### src/rtl/cont_pkg.sv
// Shared encodings and default timing constants for the run/pause/direction counter controller.
package cont_pkg;

    typedef enum logic [1:0] {
        ST_IDLE  = 2'b00,
        ST_RUN   = 2'b01,
        ST_PAUSE = 2'b10,
        ST_DONE  = 2'b11
    } state_e;

    // Board build: 50 MHz clock, 1 s count period, 20 ms debounce.
    localparam int unsigned BOARD_PRESCALE   = 50000000;
    localparam int unsigned BOARD_DEB_CYCLES = 1000000;
    localparam int unsigned BOARD_PS_W       = 26;

    // Short values that keep simulation runs small.
    localparam int unsigned SIM_PRESCALE   = 4;
    localparam int unsigned SIM_DEB_CYCLES = 3;
    localparam int unsigned SIM_PS_W       = 3;

endpackage

### src/rtl/btn_debounce.sv
// Synchronises a raw push-button, debounces its level and emits one pulse per accepted press.
module btn_debounce #(
    parameter int unsigned DEB_CYCLES = 3
) (
    input  logic clk,
    input  logic clr,
    input  logic btn_raw,
    output logic btn_level,
    output logic btn_pulse
);

    localparam int unsigned CW = (DEB_CYCLES > 1) ? $clog2(DEB_CYCLES) : 1;

    logic          sync1_q, sync2_q;
    logic          level_q, level_d;
    logic          level_dly_q;
    logic          pulse_q;
    logic [CW-1:0] cnt_q, cnt_d;

    // Any sample that agrees with the current level restarts the stability count.
    always_comb begin
        level_d = level_q;
        cnt_d   = '0;
        if (sync2_q != level_q) begin
            if (cnt_q == CW'(DEB_CYCLES - 1)) begin
                level_d = ~level_q;
            end else begin
                cnt_d = cnt_q + CW'(1);
            end
        end
    end

    always_ff @(posedge clk) begin
        if (clr) begin
            sync1_q     <= 1'b0;
            sync2_q     <= 1'b0;
            level_q     <= 1'b0;
            cnt_q       <= '0;
            level_dly_q <= 1'b0;
            pulse_q     <= 1'b0;
        end else begin
            sync1_q     <= btn_raw;
            sync2_q     <= sync1_q;
            level_q     <= level_d;
            cnt_q       <= cnt_d;
            level_dly_q <= level_q;
            pulse_q     <= level_q & ~level_dly_q;
        end
    end

    assign btn_level = level_q;
    assign btn_pulse = pulse_q;

endmodule

### src/rtl/cont_ctrl.sv
// Start/stop/direction controller: debounced keys drive a run FSM that issues prescaled,
// single-cycle count enables and stops the counter at its terminal value.
module cont_ctrl import cont_pkg::*; #(
    parameter int unsigned PRESCALE   = BOARD_PRESCALE,
    parameter int unsigned DEB_CYCLES = BOARD_DEB_CYCLES,
    parameter int unsigned PS_W       = BOARD_PS_W
) (
    input  logic       clk,
    input  logic       clr,
    input  logic       btn_start,
    input  logic       btn_dir,
    input  logic       tc_in,
    output logic       cnt_en,
    output logic       cnt_up,
    output logic       cnt_clr,
    output logic [1:0] state,
    output logic       done
);

    logic start_p, dir_p;
    logic start_lvl, dir_lvl;
    logic unused_levels;

    btn_debounce #(.DEB_CYCLES(DEB_CYCLES)) u_deb_start (
        .clk       (clk),
        .clr       (clr),
        .btn_raw   (btn_start),
        .btn_level (start_lvl),
        .btn_pulse (start_p)
    );

    btn_debounce #(.DEB_CYCLES(DEB_CYCLES)) u_deb_dir (
        .clk       (clk),
        .clr       (clr),
        .btn_raw   (btn_dir),
        .btn_level (dir_lvl),
        .btn_pulse (dir_p)
    );

    assign unused_levels = start_lvl ^ dir_lvl;

    state_e          state_q, state_d;
    logic [PS_W-1:0] ps_q, ps_d;
    logic            cnt_en_q, cnt_en_d;
    logic            cnt_up_q, cnt_up_d;
    logic            cnt_clr_q, cnt_clr_d;
    logic            done_q, done_d;
    logic            tick;

    assign tick = (state_q == ST_RUN) && (ps_q == PS_W'(PRESCALE - 1));

    always_comb begin
        state_d   = state_q;
        ps_d      = ps_q;
        cnt_en_d  = 1'b0;
        cnt_up_d  = cnt_up_q;
        cnt_clr_d = 1'b0;
        unique case (state_q)
            ST_IDLE: begin
                ps_d = '0;
                if (dir_p) cnt_up_d = ~cnt_up_q;
                if (start_p) state_d = ST_RUN;
            end
            ST_RUN: begin
                ps_d = tick ? '0 : ps_q + PS_W'(1);
                // A stop request wins over a coincident tick, so no enable slips out.
                if (start_p) begin
                    state_d = ST_PAUSE;
                end else if (tick) begin
                    if (tc_in) state_d  = ST_DONE;
                    else       cnt_en_d = 1'b1;
                end
            end
            ST_PAUSE: begin
                if (dir_p) cnt_up_d = ~cnt_up_q;
                if (start_p) state_d = ST_RUN;
            end
            ST_DONE: begin
                ps_d = '0;
                if (start_p) begin
                    state_d   = ST_IDLE;
                    cnt_clr_d = 1'b1;
                    cnt_up_d  = 1'b1;
                end
            end
            default: state_d = ST_IDLE;
        endcase
        done_d = (state_d == ST_DONE);
    end

    always_ff @(posedge clk) begin
        if (clr) begin
            state_q   <= ST_IDLE;
            ps_q      <= '0;
            cnt_en_q  <= 1'b0;
            cnt_up_q  <= 1'b1;
            cnt_clr_q <= 1'b1;
            done_q    <= 1'b0;
        end else begin
            state_q   <= state_d;
            ps_q      <= ps_d;
            cnt_en_q  <= cnt_en_d;
            cnt_up_q  <= cnt_up_d;
            cnt_clr_q <= cnt_clr_d;
            done_q    <= done_d;
        end
    end

    assign cnt_en  = cnt_en_q;
    assign cnt_up  = cnt_up_q;
    assign cnt_clr = cnt_clr_q;
    assign state   = state_q;
    assign done    = done_q;

endmodule
### config.mk
export PLATFORM = asap7
export DESIGN_NAME = cont_ctrl
export DESIGN_NICKNAME = d
export VERILOG_FILES = /design/src/rtl/cont_pkg.sv /design/src/rtl/btn_debounce.sv /design/src/rtl/cont_ctrl.sv
export SDC_FILE = /design/constraint.sdc
export NUM_CORES = 1
export LEC_CHECK = 0
export ABC_AREA = 1
export BUFFER_PORTS_ARGS = -buffer_cell BUFx4_ASAP7_75t_R
export CAP_MARGIN = 20
export CORE_MARGIN = 2.5
export CORE_UTILIZATION = 55
export CORNER = BC
export DETAILED_ROUTE_END_ITERATION = 7
export GPL_TIMING_DRIVEN = 0
export PLACE_DENSITY = 0.75
export SLEW_MARGIN = 20
export SYNTH_ARGS = -nofsm -noshare
export SYNTH_HDL_FRONTEND = slang
export SYNTH_SLANG_ARGS = --single-unit
### constraint.sdc
# times in ps, capacitances in fF
create_clock -name clk -period 266 [get_ports clk]
set_clock_uncertainty 5 [all_clocks]
set_input_delay 26.6 -clock clk [delete_from_list [all_inputs] [get_ports clk]]
set_output_delay 26.6 -clock clk [all_outputs]
set_load 1 [all_outputs]
==> results of run 1 <==
==> registers in the layout (all words and copies together), names as in the netlist <==
register	count
cnt_clr	1
cnt_en	1
cnt_up	1
done	1
ps_q	26
state	2
u_deb_dir.btn_level	1
u_deb_dir.btn_pulse	1
u_deb_dir.cnt_q	20
u_deb_dir.level_dly_q	1
u_deb_dir.sync1_q	1
u_deb_dir.sync2_q	1
u_deb_start.btn_level	1
u_deb_start.btn_pulse	1
u_deb_start.cnt_q	20
u_deb_start.level_dly_q	1
u_deb_start.sync1_q	1
u_deb_start.sync2_q	1
==> cells in the final DEF (no fill, tap or decap), drive strengths merged <==
cell type  count
OA21          12
OR5            3
AO21          10
DFFHQN        82
OA211          5
AOI21         26
BUF           35
NAND2         67
OR2            8
NAND3         16
AND4           7
AO32           1
XNOR2          1
XOR2           8
OR3            2
OAI21         24
NOR3           4
AND2          28
AND3          34
AND5           1
NOR2          76
OR4            5
INV           86
AO22           2
OAI22          1
==> final cells by class <==
cell class	count	area share (%)
Inverter	84	5.39
Clock buffer	13	1.99
Tap cell	78	3.30
Multi-Input combinational cell	341	51.5
Clock inverter	2	0.211
Sequential cell	82	34.7
Buffer	7	0.973
Timing Repair Buffer	15	1.97
==> cells by family after synthesis <==
kind of cell	Yosys count	synth area share, %
xor+xnor	9	2.26
flops	82	37.5
simple gates	251	39.2
buf+inv	91	6.88
compound gates	81	14.2
==> final timing paths <==
path | cells after the start | slack (ps) | endpoint
worst min register to register | 1 | 28 | u_deb_dir.btn_pulse$_SDFF_PP0_
worst min-delay path | 4 | 9 | cnt_en$_SDFF_PP0_
worst max register to register | 7 | 46 | u_deb_start.cnt_q[4]$_SDFF_PP0_
worst max-delay path | 7 | 46 | u_deb_start.cnt_q[4]$_SDFF_PP0_
==> repair_timing <==
action,CTS,global route
hold endpoints to repair,4,2
hold buffers,4,2
setup endpoints to repair,0,0
==> power groups by stage <==
stage | Clock, uW | Sequential [uW] | Combinational, uW
after global placement | 0 | 482 | 16.2
after global routing | 296 | 464 | 19.1
final | 278 | 465 | 18.0
after CTS | 284 | 465 | 17.7
after floorplan | 0 | 482 | 12.3
after detailed placement | 0 | 482 | 16.3
==> routing by layer <==
metal	share of wire, %	up-vias	track usage [%]	wire [um]
M2	44	2065	10.7	404
M7	0	-	0	0
M5	1.4	0	1.03	13
M3	48	111	9.13	446
M4	6.6	20	2.02	61
M6	0	0	0	0
M1	-	1687	-	-
==> metrics by stage <==
| step | worst slack, ps | util, % | total power (uW) | hold slack (ps) | std cells |
|---|---|---|---|---|---|
| global route | 38.0 | 61.2 | 779 | 8.57 | 622 |
| floorplan | 56.5 | - | 495 | 23.8 | 514 |
| CTS | 45.2 | 61.1 | 766 | 0.354 | 620 |
| detailed placement | 43.1 | 59.5 | 499 | 28.3 | 601 |
| global placement | 44.9 | 59.5 | 499 | 28.0 | 601 |
| finish | 45.7 | 61.2 | 761 | 9.25 | 622 |
==> worst min-delay path: stages <==
cell	delay, ps
BUFx4	15
INVx1	4
AND3x1	10
AND5x1	18
==> flow_metrics.env, run 1 <==
export IMPL_status="completed"
export IMPL_io_pins=11
export IMPL_final_area_um2=68.9
export IMPL_dr_first_iter_drc_count=82
export IMPL_routed_via_density=6.24
export IMPL_ff_latch_area_um2=23.9
export IMPL_cts_max_level=3
export IMPL_cp_end_kind="register"
export IMPL_insertedDiodeCount=0
export IMPL_place_area_um2=67.0
export IMPL_post_route_min_period_ps=220
export IMPL_p_comb_share_pct=2.4
export IMPL_intPower_uw=596
export IMPL_worstPathMaxFanout=10
export IMPL_p_seq_share_pct=61.1
export IMPL_clockRootBuffer="BUFx4"
export IMPL_cts_tree="done"
export IMPL_yosysSeqAreaShare_pct=37.5
export IMPL_wl_per_cell_um=1.49
export IMPL_synth_warnings=1
export IMPL_min_path_type="in -> reg"
export IMPL_die_x_um=15.8
export IMPL_wl_um=927
export IMPL_grt_overflow_total=0
export IMPL_worst_slew_pin_slew_ps=78.1
export IMPL_critPathLaunchType="register"
export IMPL_final_hold_viol_count=0
export IMPL_powerDensity_mw_per_mm2=11000
export IMPL_grt_pass1_vias=3669
export IMPL_initial_core_util_pct=56.7
export IMPL_insertion_delay_ps=48
export IMPL_cts_clk_slew_worst_paths_ps=18
export IMPL_syn_num_nets=519
export IMPL_design_core_area_um2=113
export IMPL_required_ps=301
export IMPL_drv_slew=0
export IMPL_place_hpwl_um=717
export IMPL_max_cap_violations=0
export IMPL_syn_avg_cell_area_um2=0.124
export IMPL_antenna_left=0
export IMPL_crit_path_top_delay_cell="DFFHQNx1"
export IMPL_ys_ff_latch=82
export IMPL_period_share_pct=82.8
export IMPL_synth_area_leaders="DFFHQNx1, NOR2x1, NAND2x1, INVx1, AOI21x1"
export IMPL_ys_flop_type="DFFHQNx1"
export IMPL_hold_path_startpoint="tc_in"
export IMPL_cpMostUsedCell="NOR2x2"
export IMPL_fmax_ghz=4.54
export IMPL_synth_area_leader_cell="DFFHQNx1"
export IMPL_synthArstFlopShare_pct=0
export IMPL_via_count=3883
export IMPL_critPathMaxStageDelay_ps=50
export IMPL_grt_use_total_pct=4.71
export IMPL_path_class="reg -> reg"
export IMPL_synth_commonest_cells="DFFHQNx1, INVx1, NOR2x1"
export IMPL_regToRegStartpoint="u_deb_start.cnt_q[2]$_SDFF_PP0_"
export IMPL_gp_routability_congestion=0.551
export IMPL_area_delta_synth_final_pct=8.07
export IMPL_critical_path_top_delay_family="simple AND/OR/NAND/NOR gates"
export IMPL_cts_setup_buffers=0
export IMPL_nFillCells=586
export IMPL_relSlewSlack_pct=75.6
export IMPL_grt_pass1_wl_mm=1.58
export IMPL_p_sw_uw=165
export IMPL_p_clk_share_pct=36.5
export IMPL_vdd_drop_max_v=0.00525
export IMPL_finalSetupTns_ps=0
export IMPL_cp_cell_sequence="NOR2x2 -> NAND3x2 -> OR2x6 -> NOR2x2 -> AOI21x1 -> BUFx6f -> AND3x2"
export IMPL_synth_top_area_share_pct=37.5
export IMPL_grt_start_max_net_pins=13
export IMPL_dieArea_um2=249
export IMPL_critPathLaunch="u_deb_start.cnt_q[2]$_SDFF_PP0_"
export IMPL_drive_gt1_share_pct=21.7
export IMPL_die_h_um=15.8
export IMPL_synthDistinctLibCells=35
export IMPL_rows=39
export IMPL_syn_area_um2=63.8
export IMPL_clock_sinks=82
export IMPL_first_pass_iters=3
export IMPL_critPathBufInv=1
export IMPL_cts_resized=0
export IMPL_numCtsBuffers=9
export IMPL_setup_viol=0
export IMPL_synthCells=514
export IMPL_drc_errors=0
export IMPL_cts_buffer_depth=2
export IMPL_crit_arrival_ps=255
export IMPL_p_leak_uw=0.0411
export IMPL_nNetsFinal=545
export IMPL_rsz0062_at_grt="no"
export IMPL_multi_input_area_um2=35.5
export IMPL_switching_share_pct=21.6
export IMPL_port_buffer_count=9
(Power assumes the default switching activity.)
==> run 2, diff against run 1 <==
PLACE_DENSITY = 0.78   (was 0.75)
clock period = 194 ps   (was 266 ps; I/O delays follow)
==> run 2 against run 1 <==
Net effect:
- combinational power increased by 58%
- register-to-register slack got worse by 44 ps
- sequential power increased by 37%
- die area unchanged
- fmax increased by 14%
- non-clock buffer count increased by 53
- sequential share of layout area decreased by 2.8 points
- largest cell class unchanged
==> flow_metrics.env, run 2 (same netlist as run 1, synthesis figures left out) <==
export IMPL_status="completed"
export IMPL_insertedDiodeCount=0
export IMPL_final_common_cell="INVx1"
export IMPL_dieArea_um2=249
export IMPL_fmax_ghz=5.20
export IMPL_cts_max_level=3
export IMPL_grt_overflow_total=0
export IMPL_worstPathMaxFanout=5
export IMPL_p_leak_uw=0.0505
export IMPL_p_comb_share_pct=2.5
export IMPL_via_count=4265
export IMPL_final_cells=676
export IMPL_gp_routability_congestion=0.552
export IMPL_p_seq_share_pct=55.5
export IMPL_drive_gt1_share_pct=32.3
export IMPL_min_path_type="in -> reg"
export IMPL_setup_viol=0
export IMPL_numCtsBuffers=9
export IMPL_clockRootBuffer="BUFx4"
export IMPL_final_cell_mix="INVx1, DFFHQNx1, NOR2x1, NAND2x1, BUFx3"
export IMPL_cts_buffer_depth=2
export IMPL_powerDensity_mw_per_mm2=15200
export IMPL_port_buffer_count=9
export IMPL_first_pass_iters=2
export IMPL_nFillCells=592
export IMPL_grt_use_total_pct=5.02
export IMPL_largest_reg_flops=26
export IMPL_intPower_uw=888
export IMPL_dr_first_iter_drc_count=57
export IMPL_post_route_min_period_ps=192
export IMPL_worst_slew_pin_slew_ps=68.6
export IMPL_routed_via_density=6.31
export IMPL_p_clk_share_pct=42.0
export IMPL_m2_length_um=426
export IMPL_insertion_delay_ps=48
export IMPL_top_register="ps_q"
export IMPL_rsz0062_at_grt="yes"
export IMPL_finalSetupTns_ps=0
export IMPL_die_x_um=15.8
export IMPL_relSlewSlack_pct=78.6
export IMPL_grt_pass1_vias=3997
export IMPL_area_delta_synth_final_pct=18.2
export IMPL_path_class="reg -> reg"
export IMPL_wl_m3_um=518
export IMPL_multi_input_area_um2=36.3
export IMPL_m4WireLength_um=74
export IMPL_max_cap_violations=0
export IMPL_critPathLaunchType="register"
export IMPL_drc_errors=0
export IMPL_crit_arrival_ps=227
export IMPL_drv_slew=0
export IMPL_cts_tree="done"
export IMPL_wl_per_cell_um=1.54
export IMPL_final_hold_viol_count=0
export IMPL_wl_mm=1.04
export IMPL_p_sw_uw=257
export IMPL_grt_start_max_net_pins=15
export IMPL_switching_share_pct=22.4
export IMPL_top_regs="ps_q: 26 flops, u_deb_dir.cnt_q: 20 flops, u_deb_start.cnt_q: 20 flops"
export IMPL_die_h_um=15.8
export IMPL_vdd_drop_max_v=0.00625
export IMPL_io_pins=11
export IMPL_rows=39
export IMPL_initial_core_util_pct=56.7
export IMPL_cts_clk_slew_worst_paths_ps=21
export IMPL_ff_latch_area_um2=24.0
export IMPL_required_ps=229
export IMPL_nNetsFinal=598
export IMPL_period_share_pct=99.2
export IMPL_dp_cells=601
export IMPL_clock_sinks=82
export IMPL_design_core_area_um2=113
export IMPL_antenna_left=0
export IMPL_place_hpwl_um=735
export IMPL_grt_pass1_wl_mm=1.70
export IMPL_cp_end_kind="register"
-- run 2: cell count changes in the layout (fill, tap and decap cells not counted), sizes merged --
| cell | before | now |
|---|---|---|
| INV | 86 | 88 |
| BUF | 35 | 87 |
-- run 2: worst paths after layout --
kind                                startpoint  cells after the start  slack [ps]                            endpoint
setup / recovery          ps_q[3]$_SDFFE_PP0P_                      8           2               ps_q[13]$_SDFFE_PP0P_
hold / removal                             clr                      4           4  u_deb_start.level_dly_q$_SDFF_PP0_
setup reg to reg          ps_q[3]$_SDFFE_PP0P_                      8           2               ps_q[13]$_SDFFE_PP0P_
hold reg to reg   u_deb_dir.sync1_q$_SDFF_PP0_                      1          26        u_deb_dir.sync2_q$_SDFF_PP0_
-- run 2: power by group through the flow --
| stage | logic [uW] | clock network, uW | registers [uW] |
|---|---|---|---|
| finish | 28.4 | 481 | 635 |
| global route | 29.8 | 505 | 635 |
| CTS | 27.6 | 485 | 636 |
| detailed placement | 22.2 | 0 | 661 |
| global placement | 22.1 | 0 | 661 |
| floorplan | 16.9 | 0 | 661 |
-- run 2: area by class of cell --
cell class                      instances  share of cell area [%]
Inverter                               84                    5.01
Clock buffer                           12                    2.26
Sequential cell                        82                    31.8
Tap cell                               78                    3.02
Clock inverter                          4                   0.464
Multi-Input combinational cell        341                    48.2
Buffer                                  7                   0.967
Timing Repair Buffer                   68                    8.24
-- run 2: stage by stage --
step	setup WS, ps	util [%]	total power, uW	area (um2)	hold slack (ps)
global route	-4.52	67.0	1170	75.4	3.91
detailed placement	-27.0	59.7	684	67.2	28.2
finish	1.56	67.0	1140	75.4	4.49
global placement	-24.7	59.7	683	67.2	27.9
floorplan	-14.3	-	678	64.0	16.6
CTS	0.403	64.0	1150	72.1	0.432
-- run 2: timing repair --
item                                    4_1_cts  5_1_grt
hold buffers                                  6        1
gates cloned                                  0        1
pin swaps                                     9       23
endpoints found under the hold margin         6        1
setup buffers                                21       30
endpoints found under the setup margin       50       30
resized for setup                             9       12
-- run 2: routing by layer --
metal / part of all wire, % / track usage (%) / up-vias
M1: - / - / 1792
M4: 7.1 / 1.17 / 17
M7: 0 / 0 / -
M3: 50 / 10.1 / 166
M5: 1.9 / 1.56 / 2
M2: 41 / 11.5 / 2288
M6: 0 / 0 / 0
-- run 2: critical path, stage by stage, from the launching register on --
cell      delay [ps]
DFFHQNx1          46
NOR2x1            19
NAND2x2           20
NOR2x2            22
NAND3x2           24
BUFx3             18
OR4x1             12
NAND2x1            8
NOR2x1             8
==> run 3, diff against run 2 <==
HOLD_SLACK_MARGIN = 6.0   (was default)
==> run 3 against run 2 <==
Net effect:
- die area unchanged
- fmax fell by 0.31%
- wire length increased by 0.96%
- core utilization is 0.26 points higher
- worst hold slack improved by 8.1 ps
- non-clock buffer count rose by 4
- flip-flop and latch count is the same
- sequential power about the same
- final cell count increased by 0.59%
- setup slack lost 0.60 ps
- combinational power is 5% higher
- largest cell class unchanged
- largest power group unchanged
==> flow_metrics.env, run 3 (same netlist as run 1, synthesis figures left out) <==
export IMPL_drive_gt1_share_pct=32.7
export IMPL_routed_via_density=6.33
export IMPL_drc_errors=0
export IMPL_cpMostUsedCell="NOR2x1"
export IMPL_powerDensity_mw_per_mm2=15100
export IMPL_area_delta_synth_final_pct=18.6
export IMPL_grt_overflow_total=0
export IMPL_cts_tree="done"
export IMPL_insertedDiodeCount=0
export IMPL_required_ps=229
export IMPL_crit_arrival_ps=228
export IMPL_worstPathMaxFanout=5
export IMPL_p_comb_share_pct=2.6
export IMPL_die_x_um=15.8
export IMPL_cts_clk_slew_worst_paths_ps=22
export IMPL_io_pins=11
export IMPL_worst_slew_pin_slew_ps=69.0
export IMPL_cts_buffer_depth=2
export IMPL_total_power_uw=1150
export IMPL_rows=39
export IMPL_design_core_area_um2=113
export IMPL_wl_per_cell_um=1.54
export IMPL_nNetsFinal=602
export IMPL_port_buffer_count=9
export IMPL_setup_viol=0
export IMPL_vdd_drop_max_v=0.00625
export IMPL_intPower_uw=889
export IMPL_place_hpwl_um=735
export IMPL_first_pass_iters=2
export IMPL_relSlewSlack_pct=78.4
export IMPL_grt_pass1_vias=4035
export IMPL_rsz0062_at_grt="yes"
export IMPL_critPathMaxStageDelay_ps=46
export IMPL_critPathLaunchType="register"
export IMPL_p_clk_share_pct=42.0
export IMPL_cp_cell_sequence="NOR2x1 -> NAND2x2 -> NOR2x2 -> NAND3x2 -> BUFx3 -> OR4x1 -> NAND2x1 -> NOR2x1"
export IMPL_min_path_type="in -> reg"
export IMPL_max_cap_violations=0
export IMPL_numCtsBuffers=9
export IMPL_wl_mm=1.05
export IMPL_period_share_pct=99.5
export IMPL_dieArea_um2=249
export IMPL_p_seq_share_pct=55.4
export IMPL_cp_end_kind="register"
export IMPL_drv_slew=0
export IMPL_gp_routability_congestion=0.552
export IMPL_final_hold_viol_count=0
export IMPL_nFillCells=586
export IMPL_grt_use_total_pct=5.04
export IMPL_top_regs="ps_q: 26 flops, u_deb_dir.cnt_q: 20 flops, u_deb_start.cnt_q: 20 flops"
export IMPL_clock_sinks=82
export IMPL_status="completed"
export IMPL_grt_pass1_wl_mm=1.71
export IMPL_initial_core_util_pct=56.7
export IMPL_cts_max_level=3
export IMPL_crit_path_top_delay_cell="DFFHQNx1"
export IMPL_antenna_left=0
export IMPL_final_area_um2=75.7
export IMPL_place_area_um2=67.2
export IMPL_final_cell_mix="INVx1, DFFHQNx1, NOR2x1, NAND2x1, BUFx3"
export IMPL_post_route_min_period_ps=193
export IMPL_fmax_ghz=5.18
export IMPL_final_common_cell="INVx1"
export IMPL_dr_first_iter_drc_count=49
export IMPL_hold_slack_ps=12.6
export IMPL_die_h_um=15.8
export IMPL_grt_start_max_net_pins=15
export IMPL_largest_reg_flops=26
export IMPL_p_leak_uw=0.0507
export IMPL_switching_share_pct=22.5
export IMPL_insertion_delay_ps=48
export IMPL_clockRootBuffer="BUFx4"
export IMPL_top_register="ps_q"
export IMPL_path_class="reg -> reg"
export IMPL_p_sw_uw=257
export IMPL_via_count=4304
run 3: changes by cell type in the layout (fill, tap and decap cells not counted), sizes merged:
cell  delta
BUF      +4
run 3: worst paths after layout:
| check | slack (ps) | endpoint | cells after the start | start |
|---|---|---|---|---|
| max | 1 | ps_q[13]$_SDFFE_PP0P_ | 8 | ps_q[3]$_SDFFE_PP0P_ |
| max reg2reg | 1 | ps_q[13]$_SDFFE_PP0P_ | 8 | ps_q[3]$_SDFFE_PP0P_ |
| min reg2reg | 27 | u_deb_dir.sync2_q$_SDFF_PP0_ | 1 | u_deb_dir.sync1_q$_SDFF_PP0_ |
| min | 13 | cnt_en$_SDFF_PP0_ | 5 | tc_in |
run 3: worst max-delay path, delay by kind of cell, from the launching register on:
family | cells | cell delay [ps]
AND/OR/NAND/NOR | 7 | 113
flip-flops | 1 | 46
buffers and inverters | 1 | 18
run 3: what timing repair did:
item	CTS	global route
setup endpoints to repair	50	30
setup buffers	21	30
hold buffers	11	0
cloned	0	1
gates resized for setup	9	12
pin swaps	9	23
hold endpoints to repair	12	0
run 3: layout make-up:
cell class | instances | area (um2) | share of cell area (%)
Multi-Input combinational cell | 341 | 36.3 | 48.0
Sequential cell | 82 | 24.0 | 31.7
Timing Repair Buffer | 72 | 6.50 | 8.59
Inverter | 84 | 3.78 | 4.99
Tap cell | 78 | 2.27 | 3.01
Clock buffer | 12 | 1.71 | 2.25
Buffer | 7 | 0.729 | 0.963
Clock inverter | 4 | 0.350 | 0.462
run 3: metal layers:
layer,GRT usage [%],up-vias,routed length (um)
M7,0,-,0
M5,1.56,0,20
M4,1.17,20,73
M3,10.2,165,524
M1,-,1800,-
M2,11.5,2319,431
M6,0,0,0
run 3: power by group through the flow:
stage	combinational [uW]	clock (uW)	sequential, uW
6_report	29.8	481	635
5_1_grt	31.2	505	635
4_1_cts	29.3	485	636
3_5_place_dp	22.2	0	661
3_3_place_gp	22.1	0	661
2_1_floorplan	16.9	0	661
run 3: metrics by stage:
step / std cells / worst slack, ps / setup TNS, ps / util, %
2_1_floorplan: 514 / -14.3 / -135 / -
3_3_place_gp: 601 / -24.7 / -552 / 59.7
3_5_place_dp: 601 / -27.0 / -646 / 59.7
4_1_cts: 649 / 0.403 / 0 / 64.3
5_1_grt: 680 / -4.52 / -20.1 / 67.2
6_report: 680 / 0.956 / 0 / 67.2
